$ cat config.mk
export PLATFORM = asap7
export DESIGN_NAME = eco32_core_lsu_dcu_xfer
export DESIGN_NICKNAME = d
export VERILOG_FILES = /design/src/rtl/eco32_core_lsu_dcu_pkg.sv /design/src/rtl/eco32_core_lsu_dcu_xfer.sv
export SDC_FILE = /design/constraint.sdc
export NUM_CORES = 1
export LEC_CHECK = 0
export BUFFER_PORTS_ARGS = -buffer_cell BUFx3_ASAP7_75t_R
export CAP_MARGIN = 15
export CORE_MARGIN = 2
export CORE_UTILIZATION = 56
export CORNER = WC
export DETAILED_ROUTE_END_ITERATION = 8
export GPL_TIMING_DRIVEN = 0
export PLACE_DENSITY = 0.81
export SLEW_MARGIN = 25
export SYNTH_ARGS = -nofsm -noshare
export SYNTH_HDL_FRONTEND = slang
export SYNTH_SLANG_ARGS = --single-unit
$ cat constraint.sdc
# times in ps, capacitances in fF
create_clock -name clk -period 1180 [get_ports clk]
set_input_delay 236 -clock clk [delete_from_list [all_inputs] [get_ports clk]]
set_output_delay 236 -clock clk [all_outputs]
set_load 0.5 [all_outputs]
$ cat src/rtl/eco32_core_lsu_dcu_pkg.sv
// Shared definitions for the LSU data-cache line transfer engine.
package eco32_core_lsu_dcu_pkg;

    localparam int DCU_LINE_BYTES   = 8;
    localparam int DCU_OFFSET_WIDTH = 3;
    localparam int DCU_LINE_BITS    = DCU_LINE_BYTES * 8;

    localparam logic DCU_OP_FILL  = 1'b0;
    localparam logic DCU_OP_FLUSH = 1'b1;

    typedef logic [DCU_OFFSET_WIDTH-1:0] dcu_offset_t;

    // Last byte offset in a line; counters leave their state here, never on wrap.
    localparam dcu_offset_t DCU_OFFSET_LAST = dcu_offset_t'(DCU_LINE_BYTES - 1);

    typedef enum logic [2:0] {
        XFER_IDLE      = 3'd0,
        XFER_RD_ISSUE  = 3'd1,
        XFER_RD_DRAIN  = 3'd2,
        XFER_WR_REQ    = 3'd3,
        XFER_FILL_WAIT = 3'd4,
        XFER_FILL_WR   = 3'd5,
        XFER_DONE      = 3'd6
    } dcu_xfer_state_e;

    // Select byte 'off' of a packed line (byte n lives at [8n+7:8n]).
    function automatic logic [7:0] dcu_line_byte(input logic [DCU_LINE_BITS-1:0] line,
                                                 input dcu_offset_t off);
        return line[8*off +: 8];
    endfunction

    // One-hot byte-enable for byte 'off'.
    function automatic logic [DCU_LINE_BYTES-1:0] dcu_byte_mask(input dcu_offset_t off);
        return {{(DCU_LINE_BYTES-1){1'b0}}, 1'b1} << off;
    endfunction

endpackage

$ cat src/rtl/eco32_core_lsu_dcu_xfer.sv
// Line transfer engine between the DCU byte memory x-port and the memory bus.
// Flush: read 8 bytes + dirty bits, issue one masked 64-bit write if any byte is dirty.
// Fill:  take one 64-bit word from the bus and write it byte-by-byte (clears dirty bits).
//
// state      | meaning
// -----------+---------------------------------------------------------------
// IDLE       | waiting for a request; request is acked combinationally
// RD_ISSUE   | issuing 8 byte reads on the x-port, offsets 0..7
// RD_DRAIN   | reads issued, waiting for the 8th returned byte
// WR_REQ     | bus write requested, holding data/ben until acked
// FILL_WAIT  | ready for the fill word from the bus
// FILL_WR    | writing the fill word into the line, offsets 0..7
// DONE       | one-cycle completion pulse
module eco32_core_lsu_dcu_xfer
    import eco32_core_lsu_dcu_pkg::*;
#(
    parameter int PAGE_ADDR_WIDTH = 5
) (
    input  logic                       clk,
    input  logic                       rst,

    input  logic                       i_req_stb,
    input  logic                       i_req_op,
    input  logic                       i_req_tid,
    input  logic                       i_req_wid,
    input  logic [PAGE_ADDR_WIDTH-1:0] i_req_page,
    output logic                       o_req_ack,
    output logic                       o_busy,
    output logic                       o_done,
    output logic                       o_done_wb,

    output logic                       m_stb,
    output logic                       m_wen,
    output logic                       m_tid,
    output logic                       m_wid,
    output logic [PAGE_ADDR_WIDTH-1:0] m_page,
    output logic [2:0]                 m_offset,
    output logic [7:0]                 m_data,
    input  logic                       m_val,
    input  logic                       m_ben,
    input  logic [7:0]                 m_rdata,

    output logic                       o_wr_stb,
    output logic [63:0]                o_wr_data,
    output logic [7:0]                 o_wr_ben,
    input  logic                       i_wr_ack,

    output logic                       o_rd_rdy,
    input  logic                       i_rd_stb,
    input  logic [63:0]                i_rd_data
);

    dcu_xfer_state_e            state;
    dcu_offset_t                cnt;
    dcu_offset_t                rcv_cnt;
    logic                       rcv_all;
    logic                       wb_flag;
    logic                       line_tid;
    logic                       line_wid;
    logic [PAGE_ADDR_WIDTH-1:0] line_page;
    logic [DCU_LINE_BITS-1:0]   col_data;
    logic [DCU_LINE_BYTES-1:0]  col_ben;
    logic [DCU_LINE_BITS-1:0]   fill_word;

    logic                       req_take;
    logic                       rcv_phase;
    logic                       rcv_take;
    logic                       last_byte;
    logic [DCU_LINE_BYTES-1:0]  ben_final;

    // Request handshake and read-return qualification.
    always_comb begin
        req_take  = i_req_stb && (state == XFER_IDLE);
        rcv_phase = (state == XFER_RD_ISSUE) || (state == XFER_RD_DRAIN);
        rcv_take  = rcv_phase && m_val;
        last_byte = rcv_take && (rcv_cnt == DCU_OFFSET_LAST);
        // Dirty set including a byte returning this very cycle, so the
        // write/skip decision does not need an extra cycle.
        ben_final = col_ben | ((last_byte && m_ben) ? dcu_byte_mask(rcv_cnt) : '0);
    end

    // Transfer sequencer: state, issue/write counter and latched line identity.
    always_ff @(posedge clk or posedge rst) begin
        if (rst) begin
            state     <= XFER_IDLE;
            cnt       <= '0;
            wb_flag   <= 1'b0;
            line_tid  <= 1'b0;
            line_wid  <= 1'b0;
            line_page <= '0;
            fill_word <= '0;
        end else begin
            case (state)
                XFER_IDLE: begin
                    if (i_req_stb) begin
                        line_tid  <= i_req_tid;
                        line_wid  <= i_req_wid;
                        line_page <= i_req_page;
                        wb_flag   <= 1'b0;
                        cnt       <= '0;
                        state     <= (i_req_op == DCU_OP_FLUSH) ? XFER_RD_ISSUE : XFER_FILL_WAIT;
                    end
                end
                XFER_RD_ISSUE: begin
                    cnt <= cnt + 3'd1;
                    if (cnt == DCU_OFFSET_LAST) begin
                        state <= XFER_RD_DRAIN;
                    end
                end
                XFER_RD_DRAIN: begin
                    // rcv_all covers a memory that returns all bytes before draining starts.
                    if (last_byte || rcv_all) begin
                        state <= (|ben_final) ? XFER_WR_REQ : XFER_DONE;
                    end
                end
                XFER_WR_REQ: begin
                    if (i_wr_ack) begin
                        wb_flag <= 1'b1;
                        state   <= XFER_DONE;
                    end
                end
                XFER_FILL_WAIT: begin
                    if (i_rd_stb) begin
                        fill_word <= i_rd_data;
                        cnt       <= '0;
                        state     <= XFER_FILL_WR;
                    end
                end
                XFER_FILL_WR: begin
                    cnt <= cnt + 3'd1;
                    if (cnt == DCU_OFFSET_LAST) begin
                        state <= XFER_DONE;
                    end
                end
                XFER_DONE: begin
                    state <= XFER_IDLE;
                end
                default: begin
                    state <= XFER_IDLE;
                end
            endcase
        end
    end

    // Read-return collector: runs on its own counter, decoupled from issue.
    always_ff @(posedge clk or posedge rst) begin
        if (rst) begin
            rcv_cnt  <= '0;
            rcv_all  <= 1'b0;
            col_data <= '0;
            col_ben  <= '0;
        end else if (req_take) begin
            rcv_cnt  <= '0;
            rcv_all  <= 1'b0;
            col_data <= '0;
            col_ben  <= '0;
        end else if (rcv_take && !rcv_all) begin
            col_data[8*rcv_cnt +: 8] <= m_rdata;
            col_ben[rcv_cnt]         <= m_ben;
            rcv_cnt                  <= rcv_cnt + 3'd1;
            if (rcv_cnt == DCU_OFFSET_LAST) begin
                rcv_all <= 1'b1;
            end
        end
    end

    // Output decode from registered state; idle x-port fields are driven 0.
    always_comb begin
        o_req_ack = req_take;
        o_busy    = (state != XFER_IDLE);
        o_done    = (state == XFER_DONE);
        o_done_wb = (state == XFER_DONE) && wb_flag;
        m_stb     = (state == XFER_RD_ISSUE) || (state == XFER_FILL_WR);
        m_wen     = (state == XFER_FILL_WR);
        m_tid     = line_tid;
        m_wid     = line_wid;
        m_page    = line_page;
        m_offset  = m_stb ? cnt : 3'd0;
        m_data    = (state == XFER_FILL_WR) ? dcu_line_byte(fill_word, cnt) : 8'h00;
        o_wr_stb  = (state == XFER_WR_REQ);
        o_wr_data = col_data;
        o_wr_ben  = col_ben;
        o_rd_rdy  = (state == XFER_FILL_WAIT);
    end

endmodule

==> qor_table.md, run 1 <==
| Group | Item | This run |
|---|---|---|
| outcome | Outcome | finished clean |
| grt | Remaining Overflow, GRT | 0 |
| critical path | Library cell appearing most often on the critical path | BUFx2_ASAP7_75t_R |
| die | Count of pins on the block boundary | 185 |
| yosys | Synth unique cells | 29 |
| yosys | Sequential cell area fraction in the yosys report | 50.62% |
| timing | Min Tclk post-route | 820.5 ps |
| clock network | Source-to-sink clock delay at the later pin of the worst-skew pair | 127 ps |
| critical path | Endpoint type of the worst setup path | output port |
| clock network | Gates resized, CTS repair | 0 |
| critical path | Critical path class | flip-flop to output port |
| critical path | Buf+Inv Stages, Crit Path | 5 |
| critical path | Arrival time at the worst endpoint | 585 ps |
| yosys | Portion of synthesized cell area occupied by the leading cell type | 50.62% |
| cells and area | Count of antenna diodes in the layout | 0 |
| cells and area | Final net count | 1,265 |
| timing | Peak Freq | 1219 MHz |
| grt | Total GRT Usage | 9.960% |
| run | Max cap viols | 0 |
| clock network | Count of hold-fix buffers inserted at cts | 0 |
| grt | Number of global-route vias before repair | 7,887 |
| detailed routing | Detailed Routing Iterations Pass 1 | 4 |
| grt | Maximum number of pins on one net before global-route repair | 31 |
| die | Horizontal die dimension | 18.35 µm |
| power and ir drop | Peak supply drop | 1.516 mV |
| timing | Final max-slew violation count | 0 |
| timing | Hold violation count in the final report | 0 |
| cells and area | Final design area excluding fillers | 148.3 µm² |
| power and ir drop | Power density over cell area | 4506 nW/µm² |
| die | Row Count | 52 |
| clock network | Clk pin slew, worst setup/hold paths | 24 ps |
| yosys | Most area-consuming cells after synthesis | DFFASRHQNx1_ASAP7_75t_R 51%, NAND2x1_ASAP7_75t_R 8.2%, OA21x2_ASAP7_75t_R 6.8%, OR3x1_ASAP7_75t_R 5.9%, OAI21x1_ASAP7_75t_R 5.4% |
| yosys | Synthesized area per cell | 0.1412 µm² |
| detailed routing | 1st-iter DRT viols | 168 |
| place | Placer's final routability congestion estimate | 0.5788 |
| clock network | TritonCTS clock tree | done |
| detailed routing | Antenna-violating nets left | 0 |
| critical path | Cells along the critical path | BUFx2 -> AND3x1 -> NAND2x1 -> INVx1 -> BUFx2 -> BUFx2 -> BUFx3 |
| critical path | Max incr delay on CP | 91 ps |
| critical path | Slowest-stage cell, CP | DFFASRHQNx1_ASAP7_75t_R |
| cells and area | Commonest non-fill, non-tap cell in the layout | BUFx3_ASAP7_75t_R |
| critical path | Type of origin of the critical path | flip-flop |
| timing | Accumulated negative setup slack | 0 ps |
| clock network | Clock tree root driver cell | BUFx4_ASAP7_75t_R |
| place | Cell Area, Placed | 142.7 µm² |
| cells and area | Area overhead of the layout relative to synthesis | 28.60% |
| clock network | Number of H-tree levels | 4 |
| grt | Global-route wire length before repair | 4323 µm |
| detailed routing | Length of routed wiring on M2 | 935 µm |
| yosys | Total number of yosys warnings | 1 |
| worst hold path | Hold Crit Class | flip-flop to flip-flop |
| critical path | Kind of cell adding the most delay to the critical path | buffers and inverters |
| detailed routing | Via density per instance | 6.757 |
| die | Die Area | 336.7 µm² |
| timing | Final period util | 69.54% |
| die | Die H | 18.35 µm |
| clock network | Maximum buffer depth of the clock tree | 2 |
| clock network | Setup fix buffers added after clock tree synthesis | 0 |
| cells and area | Share of final-layout standard cells stronger than drive strength 1 | 35.68% |
| timing | RSZ-0062 raised after global routing | no |
| cells and area | Highest-count cells in the layout ignoring fill and taps | 187 x BUFx3_ASAP7_75t_R, 154 x DFFASRHQNx1_ASAP7_75t_R, 154 x TIEHIx1_ASAP7_75t_R, 129 x INVx1_ASAP7_75t_R, 108 x NAND2x1_ASAP7_75t_R |
| die | Initial Utilization | 57.62% |
| clock network | Number of clock sinks | 154 |
| detailed routing | Total Wirelength | 2816 µm |
| detailed routing | Vias | 8,750 |
| yosys | Count of state elements after synthesis | 154 |
| timing | Slew at the pin with the worst max-slew slack | 137.3 ps |
| timing | Maximum clock skew at final layout | 10.80 ps |
| timing | Rel. slew slack | 57.10% |
| power and ir drop | Static leakage | 1652 nW |
| detailed routing | Detail Route M3 WL | 1372 µm |
| detailed routing | Number of remaining DRC errors | 0 |
| detailed routing | M4 layer wire length in the routed design | 375 µm |
| clock network | CTS Buf Count | 17 |
| critical path | Worst path required time | 944 ps |
| timing | Final setup viols | 0 |
| yosys | Number of instances in the synthesized netlist | 817 |
| detailed routing | Post-DR wirelength/cell | 2.175 µm |
| die | Core footprint | 200.2 µm² |
| place | HPWL after DPL | 2225 µm |
| yosys | Yosys top cell by area | DFFASRHQNx1_ASAP7_75t_R |
| yosys | Combined area of all synthesized cells | 115.3 µm² |
| critical path | Largest fanout of any net on the critical path | 10 |
| place | Port buffer count | 184 |
[layer usage]
metal | track usage [%] | share of wire [%] | vias to the layer above
M1 | - | - | 3227
M2 | 21.09 | 33 | 4697
M3 | 20.09 | 49 | 701
M4 | 4.380 | 13 | 123
M5 | 3.301 | 4.7 | 2
M6 | 0 | 0 | 0
M7 | 0 | 0 | -
[cells in the mapped netlist]
master                   count
AND2x2_ASAP7_75t_R           5
OR5x1_ASAP7_75t_R            1
AO32x1_ASAP7_75t_R           1
NOR2x1_ASAP7_75t_R           4
INVx1_ASAP7_75t_R          130
OA211x2_ASAP7_75t_R         42
AOI21x1_ASAP7_75t_R          2
OR4x1_ASAP7_75t_R            3
AND5x1_ASAP7_75t_R           3
AO221x1_ASAP7_75t_R          2
NAND2x1_ASAP7_75t_R        108
OR3x1_ASAP7_75t_R           78
BUFx2_ASAP7_75t_R           50
OAI21x1_ASAP7_75t_R         53
OR2x2_ASAP7_75t_R           11
AO21x1_ASAP7_75t_R          41
BUFx3_ASAP7_75t_R            3
OA21x2_ASAP7_75t_R          77
DFFASRHQNx1_ASAP7_75t_R    154
TIEHIx1_ASAP7_75t_R          1
BUFx12f_ASAP7_75t_R          1
AND3x1_ASAP7_75t_R          28
INVx2_ASAP7_75t_R            1
AO22x1_ASAP7_75t_R           1
XOR2x2_ASAP7_75t_R           1
NAND3x1_ASAP7_75t_R          1
AND4x1_ASAP7_75t_R           2
XNOR2x1_ASAP7_75t_R          1
BUFx6f_ASAP7_75t_R          12
[cell type report]
type	instances	area, µm²
sequential	154	58.38
fill	1033	51.85
multi-input combinational	465	45.24
timing repair buffer	189	17.64
tie	154	6.736
buffer	66	5.919
inverter	131	5.788
clock buffer	25	4.753
tap	104	3.033
clock inverter	7	0.8165
[per-stage QoR]
stage / setup slack [ps] / util (%) / total power [mW] / hold WS (ps) / instances
after detailed placement: 432.4 / 71.31 / 0.5575 / 96.72 / 1263
after floorplan: 206.9 / - / 0.4626 / 92.68 / 970
after CTS: 359.5 / 74.10 / 0.6705 / 97.51 / 1295
final: 359.5 / 74.10 / 0.6683 / 96.88 / 1295
after global placement: -5.262 / 70.52 / 0.5536 / 96.94 / 1258
after global routing: 335.6 / 74.10 / 0.6934 / 101.3 / 1295
[worst paths after layout]
check,from,endpoint,slack [ps],cells past startpoint
worst max-delay path,state[2],o_req_ack,359,7
worst min-delay path,o_wr_data[15],o_wr_data[15],97,2
worst max register to register,state[2],fill_word[37],663,7
worst min register to register,o_wr_data[15],o_wr_data[15],97,2
max in group asynchronous,rst,fill_word[54],859,5
min in group asynchronous,rst,m_wid,125,2
[registers in the layout, indices dropped and copies added, names as in the netlist]
register and flops:
cnt 3, m_page 5, wb_flag 1, fill_word 64
o_wr_data 64, m_wid 1, m_tid 1, state 3
o_wr_ben 8, rcv_cnt 3, rcv_all 1
[where the power goes]
part           total (mW)  internal, mW  switching, mW  leakage [nW]
registers           0.228         0.195         0.0327           357
logic               0.326         0.184          0.141          1190
clock network       0.114        0.0668         0.0468           106
[cells by family (layout without fill, tap and decap cells)]
logic type	after synthesis	count (layout)	share of synthesized area, %
xor gates and xnor gates	2	2	0.2908
buffers and inverters	197	418	10.11
AOI/OAI and AO/OA	219	219	20.20
other	1	154	0.03793
DFF	154	154	50.62
and+or+nand+nor	244	244	18.74
[tightest hold or removal path, stage by stage (launching register included)]
cell and delay (ps):
DFFASRHQNx1_ASAP7_75t_R 83, OR3x1_ASAP7_75t_R 27, NAND2x1_ASAP7_75t_R 11
(Power assumes the default switching activity.)
==> run 2, diff against run 1 <==
--- a/config.mk
+++ b/config.mk
@@ -8,11 +8,11 @@
 export BUFFER_PORTS_ARGS = -buffer_cell BUFx3_ASAP7_75t_R
 export CAP_MARGIN = 15
 export CORE_MARGIN = 2
-export CORE_UTILIZATION = 56
+export CORE_UTILIZATION = 51
 export CORNER = WC
 export DETAILED_ROUTE_END_ITERATION = 8
 export GPL_TIMING_DRIVEN = 0
-export PLACE_DENSITY = 0.81
+export PLACE_DENSITY = 0.78
 export SLEW_MARGIN = 25
 export SYNTH_ARGS = -nofsm -noshare
 export SYNTH_HDL_FRONTEND = slang
==> constraint.sdc (replaced) <==
# times in ps, capacitances in fF
create_clock -name clk -period 690 [get_ports clk]
set_input_delay 138 -clock clk [delete_from_list [all_inputs] [get_ports clk]]
set_output_delay 138 -clock clk [all_outputs]
set_load 0.5 [all_outputs]
==> qor_table.md, run 2 (synthesis gave the netlist of run 1 again) <==
| Group | Item | This run | Change |
|---|---|---|---|
| clock network | TritonCTS clock tree | done |  |
| grt | Maximum number of pins on one net before global-route repair | 46 | +48% |
| cells and area | Final net count | 1,262 | -0.24% |
| timing | Slew at the pin with the worst max-slew slack | 131.5 ps | -5.821 ps |
| timing | Maximum clock skew at final layout | 9.839 ps | -0.9591 ps |
| die | Die H | 19.04 µm | +3.7% |
| critical path | Cells along the critical path | BUFx2 -> BUFx3 -> BUFx2 -> OA211x2 -> OR3x1 -> AND3x1 -> BUFx3 |  |
| critical path | Levels on crit path | 7 | unchanged |
| power and ir drop | Pint | 0.7452 mW | +67% |
| cells and area | Count of antenna diodes in the layout | 0 | unchanged |
| clock network | Setup fix buffers added after clock tree synthesis | 0 | unchanged |
| outcome | Outcome | finished clean |  |
| grt | Total GRT Usage | 9.290% | -0.67 points |
| clock network | Gates resized, CTS repair | 1 | +1 |
| timing | Accumulated negative setup slack | 0 ps | unchanged |
| timing | Min Tclk post-route | 661.5 ps |  |
| detailed routing | Via density per instance | 6.666 | -1.3% |
| cells and area | Final Instance Count excl. Fillers | 1,298 | +0.23% |
| cells and area | Seq. cell area | 58.38 µm² | unchanged |
| clock network | Source-to-sink clock delay at the later pin of the worst-skew pair | 126 ps | about the same |
| cells and area | Number of fill cells | 1,245 | +21% |
| die | Initial Utilization | 51.92% | -5.7 points |
| critical path | Worst reg2reg setup slack | 174 ps | -489 ps |
| critical path | Largest fanout of any net on the critical path | 10 | unchanged |
| grt | Remaining Overflow, GRT | 0 | unchanged |
| critical path | Buf+Inv Stages, Crit Path | 4 | -1 |
| critical path | Endpoint of the worst-slack reg-to-reg timing path | fill_word[18] |  |
| cells and area | Multi-input gate area in the final layout | 45.24 µm² | unchanged |
| cells and area | Commonest non-fill, non-tap cell in the layout | BUFx3_ASAP7_75t_R |  |
| die | Row Count | 55 | +5.8% |
| timing | Final period util | 95.88% |  |
| power and ir drop | Sw frac | 34.07% | +1.1 points |
| timing | Peak Freq | 1512 MHz |  |
| critical path | Type of origin of the critical path | flip-flop |  |
| detailed routing | Vias | 8,653 | -1.1% |
| critical path | Arrival time at the worst endpoint | 524 ps | -61 ps |
| detailed routing | Post-DR wirelength/cell | 2.165 µm | -0.44% |
| die | Count of pins on the block boundary | 185 | unchanged |
| place | Port buffer count | 184 | unchanged |
| worst hold path | Hold Crit Class | input pin to asynchronous set/reset pin |  |
| timing | Final max-slew violation count | 0 | unchanged |
| timing | Hold violation count in the final report | 0 | unchanged |
| cells and area | Utilization after layout | 66.70% | -7.4 points |
| power and ir drop | P_sw | 0.3859 mW | +75% |
| cells and area | Area overhead of the layout relative to synthesis | 28.46% |  |
| detailed routing | Detailed Routing Iterations Pass 1 | 4 | unchanged |
| power and ir drop | Clk pwr share | 16.4% | -0.6 points |
| critical path | Endpoint type of the worst setup path | output port |  |
| grt | Global-route wire length before repair | 4308 µm | -0.35% |
| critical path | Startpoint of the most critical register-to-register path | state[2] |  |
| clock network | Number of H-tree levels | 4 | unchanged |
| timing | Rel. slew slack | 58.92% | +1.8 points |
| clock network | Maximum buffer depth of the clock tree | 2 | unchanged |
| critical path | Critical path class | flip-flop to output port |  |
| grt | Number of global-route vias before repair | 7,788 | -1.3% |
| power and ir drop | Share of power burned in combinational logic | 49.2% | +0.4 points |
| cells and area | Highest-count cells in the layout ignoring fill and taps | 188 x BUFx3_ASAP7_75t_R, 154 x DFFASRHQNx1_ASAP7_75t_R, 154 x TIEHIx1_ASAP7_75t_R, 129 x INVx1_ASAP7_75t_R, 108 x NAND2x1_ASAP7_75t_R |  |
| place | Cell total after placement | 1,267 | +0.32% |
| critical path | Slowest-stage cell, CP | DFFASRHQNx1_ASAP7_75t_R |  |
| run | Max cap viols | 0 | unchanged |
| clock network | Clk pin slew, worst setup/hold paths | 25 ps | about the same |
| power and ir drop | Static leakage | 1636 nW | -0.96% |
| power and ir drop | Sequential cell fraction of total power | 34.4% | +0.3 points |
| detailed routing | 1st-iter DRT viols | 215 | +28% |
| detailed routing | Total Wirelength | 2810 µm | -0.21% |
| die | Die Area | 362.4 µm² | +7.6% |
| clock network | Count of hold-fix buffers inserted at cts | 0 | unchanged |
| critical path | R2R depth | 7 | unchanged |
| power and ir drop | Peak supply drop | 2.737 mV | +81% |
| power and ir drop | Power density over cell area | 7647 nW/µm² | +70% |
| cells and area | Share of final-layout standard cells stronger than drive strength 1 | 35.52% | -0.16 points |
| place | HPWL after DPL | 2232 µm | +0.34% |
| place | Placer's final routability congestion estimate | 0.5852 | +1.1% |
| clock network | CTS Buf Count | 17 | unchanged |
| detailed routing | Number of remaining DRC errors | 0 | unchanged |
| die | Core footprint | 222.1 µm² | +11% |
| timing | Final setup viols | 0 | unchanged |
| die | Horizontal die dimension | 19.04 µm | +3.7% |
| clock network | Clock tree root driver cell | BUFx4_ASAP7_75t_R |  |
| critical path | Max incr delay on CP | 85 ps | -6 ps |
| critical path | Worst path required time | 552 ps | -392 ps |
| timing | RSZ-0062 raised after global routing | no |  |
| detailed routing | Antenna-violating nets left | 0 | unchanged |
| clock network | Number of clock sinks | 154 | unchanged |
| critical path | Kind of cell adding the most delay to the critical path | buffers and inverters |  |
==> run 2: cell types whose count changed in the layout (fill, tap and decap cells not counted), sizes merged <==
cell     before  now
INV         137  141
BUF         280  271
CKINVDC       1    3
==> run 2: how the worst max path moves through the flow <==
| stage | start | to |
|---|---|---|
| detailed placement | state[2] | o_req_ack |
| finish | cnt[0] | m_data[5] |
| CTS | cnt[0] | m_data[5] |
| global route | state[2] | o_req_ack |
| floorplan | rst | cnt[0] |
| global placement | rst | o_wr_data[31] |
==> run 2: worst reg2reg max path, stage by stage, from the launching register on <==
cell	delay (ps)
DFFASRHQNx1_ASAP7_75t_R	92
BUFx2_ASAP7_75t_R	56
INVx1_ASAP7_75t_R	47
AND2x2_ASAP7_75t_R	61
NAND2x1_ASAP7_75t_R	44
BUFx2_ASAP7_75t_R	69
BUFx2_ASAP7_75t_R	68
OA21x2_ASAP7_75t_R	47
==> run 2: cell type report <==
type | count | area share [%]
Sequential cell | 154 | 39.41
Multi-Input combinational cell | 465 | 30.54
Timing Repair Buffer | 187 | 11.59
Tie cell | 154 | 4.547
Buffer | 65 | 3.986
Inverter | 131 | 3.927
Clock buffer | 19 | 2.510
Tap cell | 110 | 2.165
Clock inverter | 13 | 1.329
==> run 2: power groups by stage <==
stage               Combinational, mW  Clock (mW)  Sequential, mW
floorplan                       0.404           0           0.385
global placement                0.551           0           0.394
detailed placement              0.557           0           0.394
CTS                             0.560       0.187           0.390
global route                    0.587       0.194           0.395
finish                          0.557       0.186           0.390
==> run 2: per-stage QoR <==
| stage | power (mW) | setup slack, ps | cell area, µm² | hold WS, ps |
|---|---|---|---|---|
| floorplan | 0.7892 | 197.7 | 122.0 | 92.68 |
| global placement | 0.9450 | 71.56 | 141.3 | 96.94 |
| detailed placement | 0.9511 | 103.1 | 142.5 | 96.51 |
| CTS | 1.137 | 10.58 | 148.1 | 27.90 |
| global route | 1.175 | 8.583 | 148.1 | 24.46 |
| finish | 1.133 | 28.45 | 148.1 | 28.43 |
==> run 2: metal layers <==
metal / vias to the layer above / track usage (%) / wire (µm)
M7: - / 0 / 0
M6: 0 / 0 / 0
M5: 0 / 3.429 / 145
M4: 116 / 3.614 / 378
M3: 651 / 17.92 / 1320
M2: 4663 / 20.77 / 965
M1: 3223 / - / -
==> run 3, diff against run 2 <==
--- a/config.mk
+++ b/config.mk
@@ -13,6 +13,7 @@
 export DETAILED_ROUTE_END_ITERATION = 8
 export GPL_TIMING_DRIVEN = 0
 export PLACE_DENSITY = 0.78
+export REMOVE_ABC_BUFFERS = 1
 export SLEW_MARGIN = 25
 export SYNTH_ARGS = -nofsm -noshare
 export SYNTH_HDL_FRONTEND = slang
==> qor_table.md, run 3 (synthesis gave the netlist of run 1 again) <==
| Group | Item | This run | Change |
|---|---|---|---|
| clock network | Number of clock sinks | 154 | unchanged |
| cells and area | Share of final-layout standard cells stronger than drive strength 1 | 34.68% | -0.84 points |
| critical path | Startpoint of the most critical setup path | cnt[0] |  |
| die | Die H | 19.04 µm | unchanged |
| grt | Maximum number of pins on one net before global-route repair | 35 | -24% |
| place | HPWL after DPL | 2057 µm | -7.8% |
| detailed routing | Total Wirelength | 2700 µm | -3.9% |
| die | Initial Utilization | 51.92% | unchanged |
| timing | Smallest setup slack after layout | 19.16 ps | -9.294 ps |
| timing | Accumulated negative setup slack | 0 ps | unchanged |
| detailed routing | Antenna-violating nets left | 0 | unchanged |
| timing | Slew at the pin with the worst max-slew slack | 172.6 ps | +41.15 ps |
| power and ir drop | Share of power burned in combinational logic | 48.1% | -1.1 points |
| place | Port buffer count | 184 | unchanged |
| worst hold path | Hold Crit Class | input pin to asynchronous set/reset pin |  |
| critical path | Arrival time at the worst endpoint | 533 ps | +9 ps |
| power and ir drop | Clk pwr share | 16.8% | +0.4 points |
| clock network | Source-to-sink clock delay at the later pin of the worst-skew pair | 125 ps | about the same |
| grt | Global-route wire length before repair | 4171 µm | -3.2% |
| cells and area | Highest-count cells in the layout ignoring fill and taps | 195 x BUFx3_ASAP7_75t_R, 154 x DFFASRHQNx1_ASAP7_75t_R, 154 x TIEHIx1_ASAP7_75t_R, 125 x INVx1_ASAP7_75t_R, 108 x NAND2x1_ASAP7_75t_R |  |
| run | Max cap viols | 0 | unchanged |
| critical path | Worst path required time | 552 ps | about the same |
| detailed routing | Length of routed wiring on M2 | 933 µm | -3.3% |
| cells and area | Final net count | 1,239 | -1.8% |
| timing | Peak Freq | 1491 MHz | -1.4% |
| clock network | Count of hold-fix buffers inserted at cts | 0 | unchanged |
| critical path | Startpoint of the most critical register-to-register path | state[2] |  |
| timing | Hold violation count in the final report | 0 | unchanged |
| critical path | Endpoint of the worst-slack reg-to-reg timing path | fill_word[17] |  |
| clock network | CTS Buf Count | 17 | unchanged |
| power and ir drop | Power density over cell area | 7666 nW/µm² | +0.26% |
| power and ir drop | Sw frac | 33.66% | -0.41 points |
| cells and area | Count of antenna diodes in the layout | 0 | unchanged |
| power and ir drop | P_sw | 0.3815 mW | -1.2% |
| critical path | R2R depth | 9 | +2 |
| detailed routing | Detailed Routing Iterations Pass 1 | 4 | unchanged |
| power and ir drop | Peak supply drop | 2.201 mV | -20% |
| die | Count of pins on the block boundary | 185 | unchanged |
| critical path | Type of origin of the critical path | flip-flop |  |
| power and ir drop | Sequential cell fraction of total power | 35.1% | +0.7 points |
| grt | Number of global-route vias before repair | 7,900 | +1.4% |
| die | Row Count | 55 | unchanged |
| timing | Final setup viols | 0 | unchanged |
| detailed routing | M4 layer wire length in the routed design | 364 µm | -3.7% |
| timing | Maximum clock skew at final layout | 7.943 ps | -1.896 ps |
| die | Horizontal die dimension | 19.04 µm | unchanged |
| cells and area | Area overhead of the layout relative to synthesis | 28.19% |  |
| outcome | Outcome | finished clean |  |
| cells and area | Utilization after layout | 66.56% | -0.14 points |
| detailed routing | Vias | 8,552 | -1.2% |
| die | Core footprint | 222.1 µm² | unchanged |
| timing | RSZ-0062 raised after global routing | no |  |
| clock network | Clock tree root driver cell | BUFx4_ASAP7_75t_R |  |
| cells and area | Commonest non-fill, non-tap cell in the layout | BUFx3_ASAP7_75t_R |  |
| critical path | Max incr delay on CP | 97 ps | +12 ps |
| clock network | Clk pin slew, worst setup/hold paths | 25 ps | about the same |
| timing | Min Tclk post-route | 670.8 ps | +9.294 ps |
| critical path | Slowest-stage cell, CP | DFFASRHQNx1_ASAP7_75t_R |  |
| detailed routing | Via density per instance | 6.707 | +0.62% |
| detailed routing | Number of remaining DRC errors | 0 | unchanged |
| clock network | Number of H-tree levels | 4 | unchanged |
| clock network | TritonCTS clock tree | done |  |
| die | Die Area | 362.4 µm² | unchanged |
| timing | Final max-slew violation count | 0 | unchanged |
| critical path | Worst reg2reg setup slack | 70 ps | -104 ps |
| critical path | Library cell appearing most often on the critical path | BUFx6f_ASAP7_75t_R |  |
| detailed routing | 1st-iter DRT viols | 132 | -39% |
| critical path | Critical path class | flip-flop to output port |  |
| timing | Final period util | 97.22% | +1.3 points |
| critical path | Cells along the critical path | BUFx6f -> BUFx2 -> BUFx4f -> BUFx6f -> NAND2x1 -> OA211x2 -> OR3x1 -> AND3x1 -> BUFx3 |  |
| power and ir drop | Static leakage | 1617 nW | -1.1% |
| detailed routing | Post-DR wirelength/cell | 2.118 µm | -2.2% |
| place | Placer's final routability congestion estimate | 0.5675 | -3.0% |
| detailed routing | Detail Route M3 WL | 1274 µm | -3.5% |
| grt | Total GRT Usage | 8.846% | -0.44 points |
| timing | Rel. slew slack | 46.06% | -13 points |
| grt | Remaining Overflow, GRT | 0 | unchanged |
| critical path | Endpoint type of the worst setup path | output port |  |
| critical path | Largest fanout of any net on the critical path | 8 | -2 |
| power and ir drop | Pint | 0.7503 mW | +0.68% |
| clock network | Maximum buffer depth of the clock tree | 2 | unchanged |
| place | Worst setup slack after placement | 6.348 ps | -96.76 ps |
## run 3: cell count changes in the layout (fill, tap and decap cells not counted), moves of 3 or more
cell | before | now
BUFx3_ASAP7_75t_R | 188 | 195
BUFx2_ASAP7_75t_R | 47 | 6
BUFx4f_ASAP7_75t_R | 1 | 13
BUFx6f_ASAP7_75t_R | 12 | 8
BUFx16f_ASAP7_75t_R | 2 | 5
INVx1_ASAP7_75t_R | 129 | 125
## run 3: worst max path at each step
stage               slack (ps)      endpoint
floorplan                 -222  fill_word[0]
global placement          -414  fill_word[5]
detailed placement           6     m_data[5]
CTS                          2     m_data[5]
global route                 3     m_data[4]
finish                      19     m_data[4]
## run 3: area by class of cell
cell class	instances	area (µm²)
Clock buffer	20	3.951
Clock inverter	12	2.085
Fill cell	1178	74.29
Inverter	131	5.890
Multi-Input combinational cell	465	45.31
Sequential cell	154	58.38
Tap cell	110	3.208
Tie cell	154	6.736
Timing Repair Buffer	229	22.28
## run 3: metal layers
| metal | up-vias | GRT usage, % | part of all wire [%] |
|---|---|---|---|
| M7 | - | 0 | 0 |
| M6 | 0 | 0 | 0 |
| M5 | 0 | 3.143 | 4.7 |
| M4 | 98 | 4.255 | 13 |
| M3 | 604 | 17.12 | 47 |
| M2 | 4673 | 19.06 | 35 |
| M1 | 3177 | - | - |
## run 3: through the flow
stage                     hold WS, ps  instances  total power, mW  cell area (µm²)
after detailed placement        97.83       1237           0.9439            141.2
after CTS                       20.69       1271            1.136            147.5
after global routing            14.80       1275            1.178            147.8
after floorplan                 93.54        904           0.7663            116.1
final                           22.08       1275            1.133            147.8
after global placement          96.90       1198           0.9250            135.4
## run 3: power groups by stage
stage / clock (mW) / sequential (mW) / combinational (mW)
5_1_grt: 0.198 / 0.403 / 0.576
2_1_floorplan: 0 / 0.407 / 0.359
3_5_place_dp: 0 / 0.405 / 0.539
6_report: 0.190 / 0.398 / 0.545
4_1_cts: 0.192 / 0.399 / 0.546
3_3_place_gp: 0 / 0.420 / 0.504
## run 3: repair_timing
| action | CTS | global route |
|---|---|---|
| gates resized for setup | 3 | 4 |
| pin swaps | 0 | 0 |
| setup endpoints to repair | 9 | 13 |
| hold endpoints to repair | 0 | 0 |
| setup buffers | 2 | 5 |
## run 3: critical path, delay by kind of cell (launching register included)
kind | cells | cell delay [ps]
AO/OA/AOI/OAI | 1 | 55
AND/OR/NAND/NOR | 3 | 90
buffers and inverters | 5 | 165
flip-flops | 1 | 97
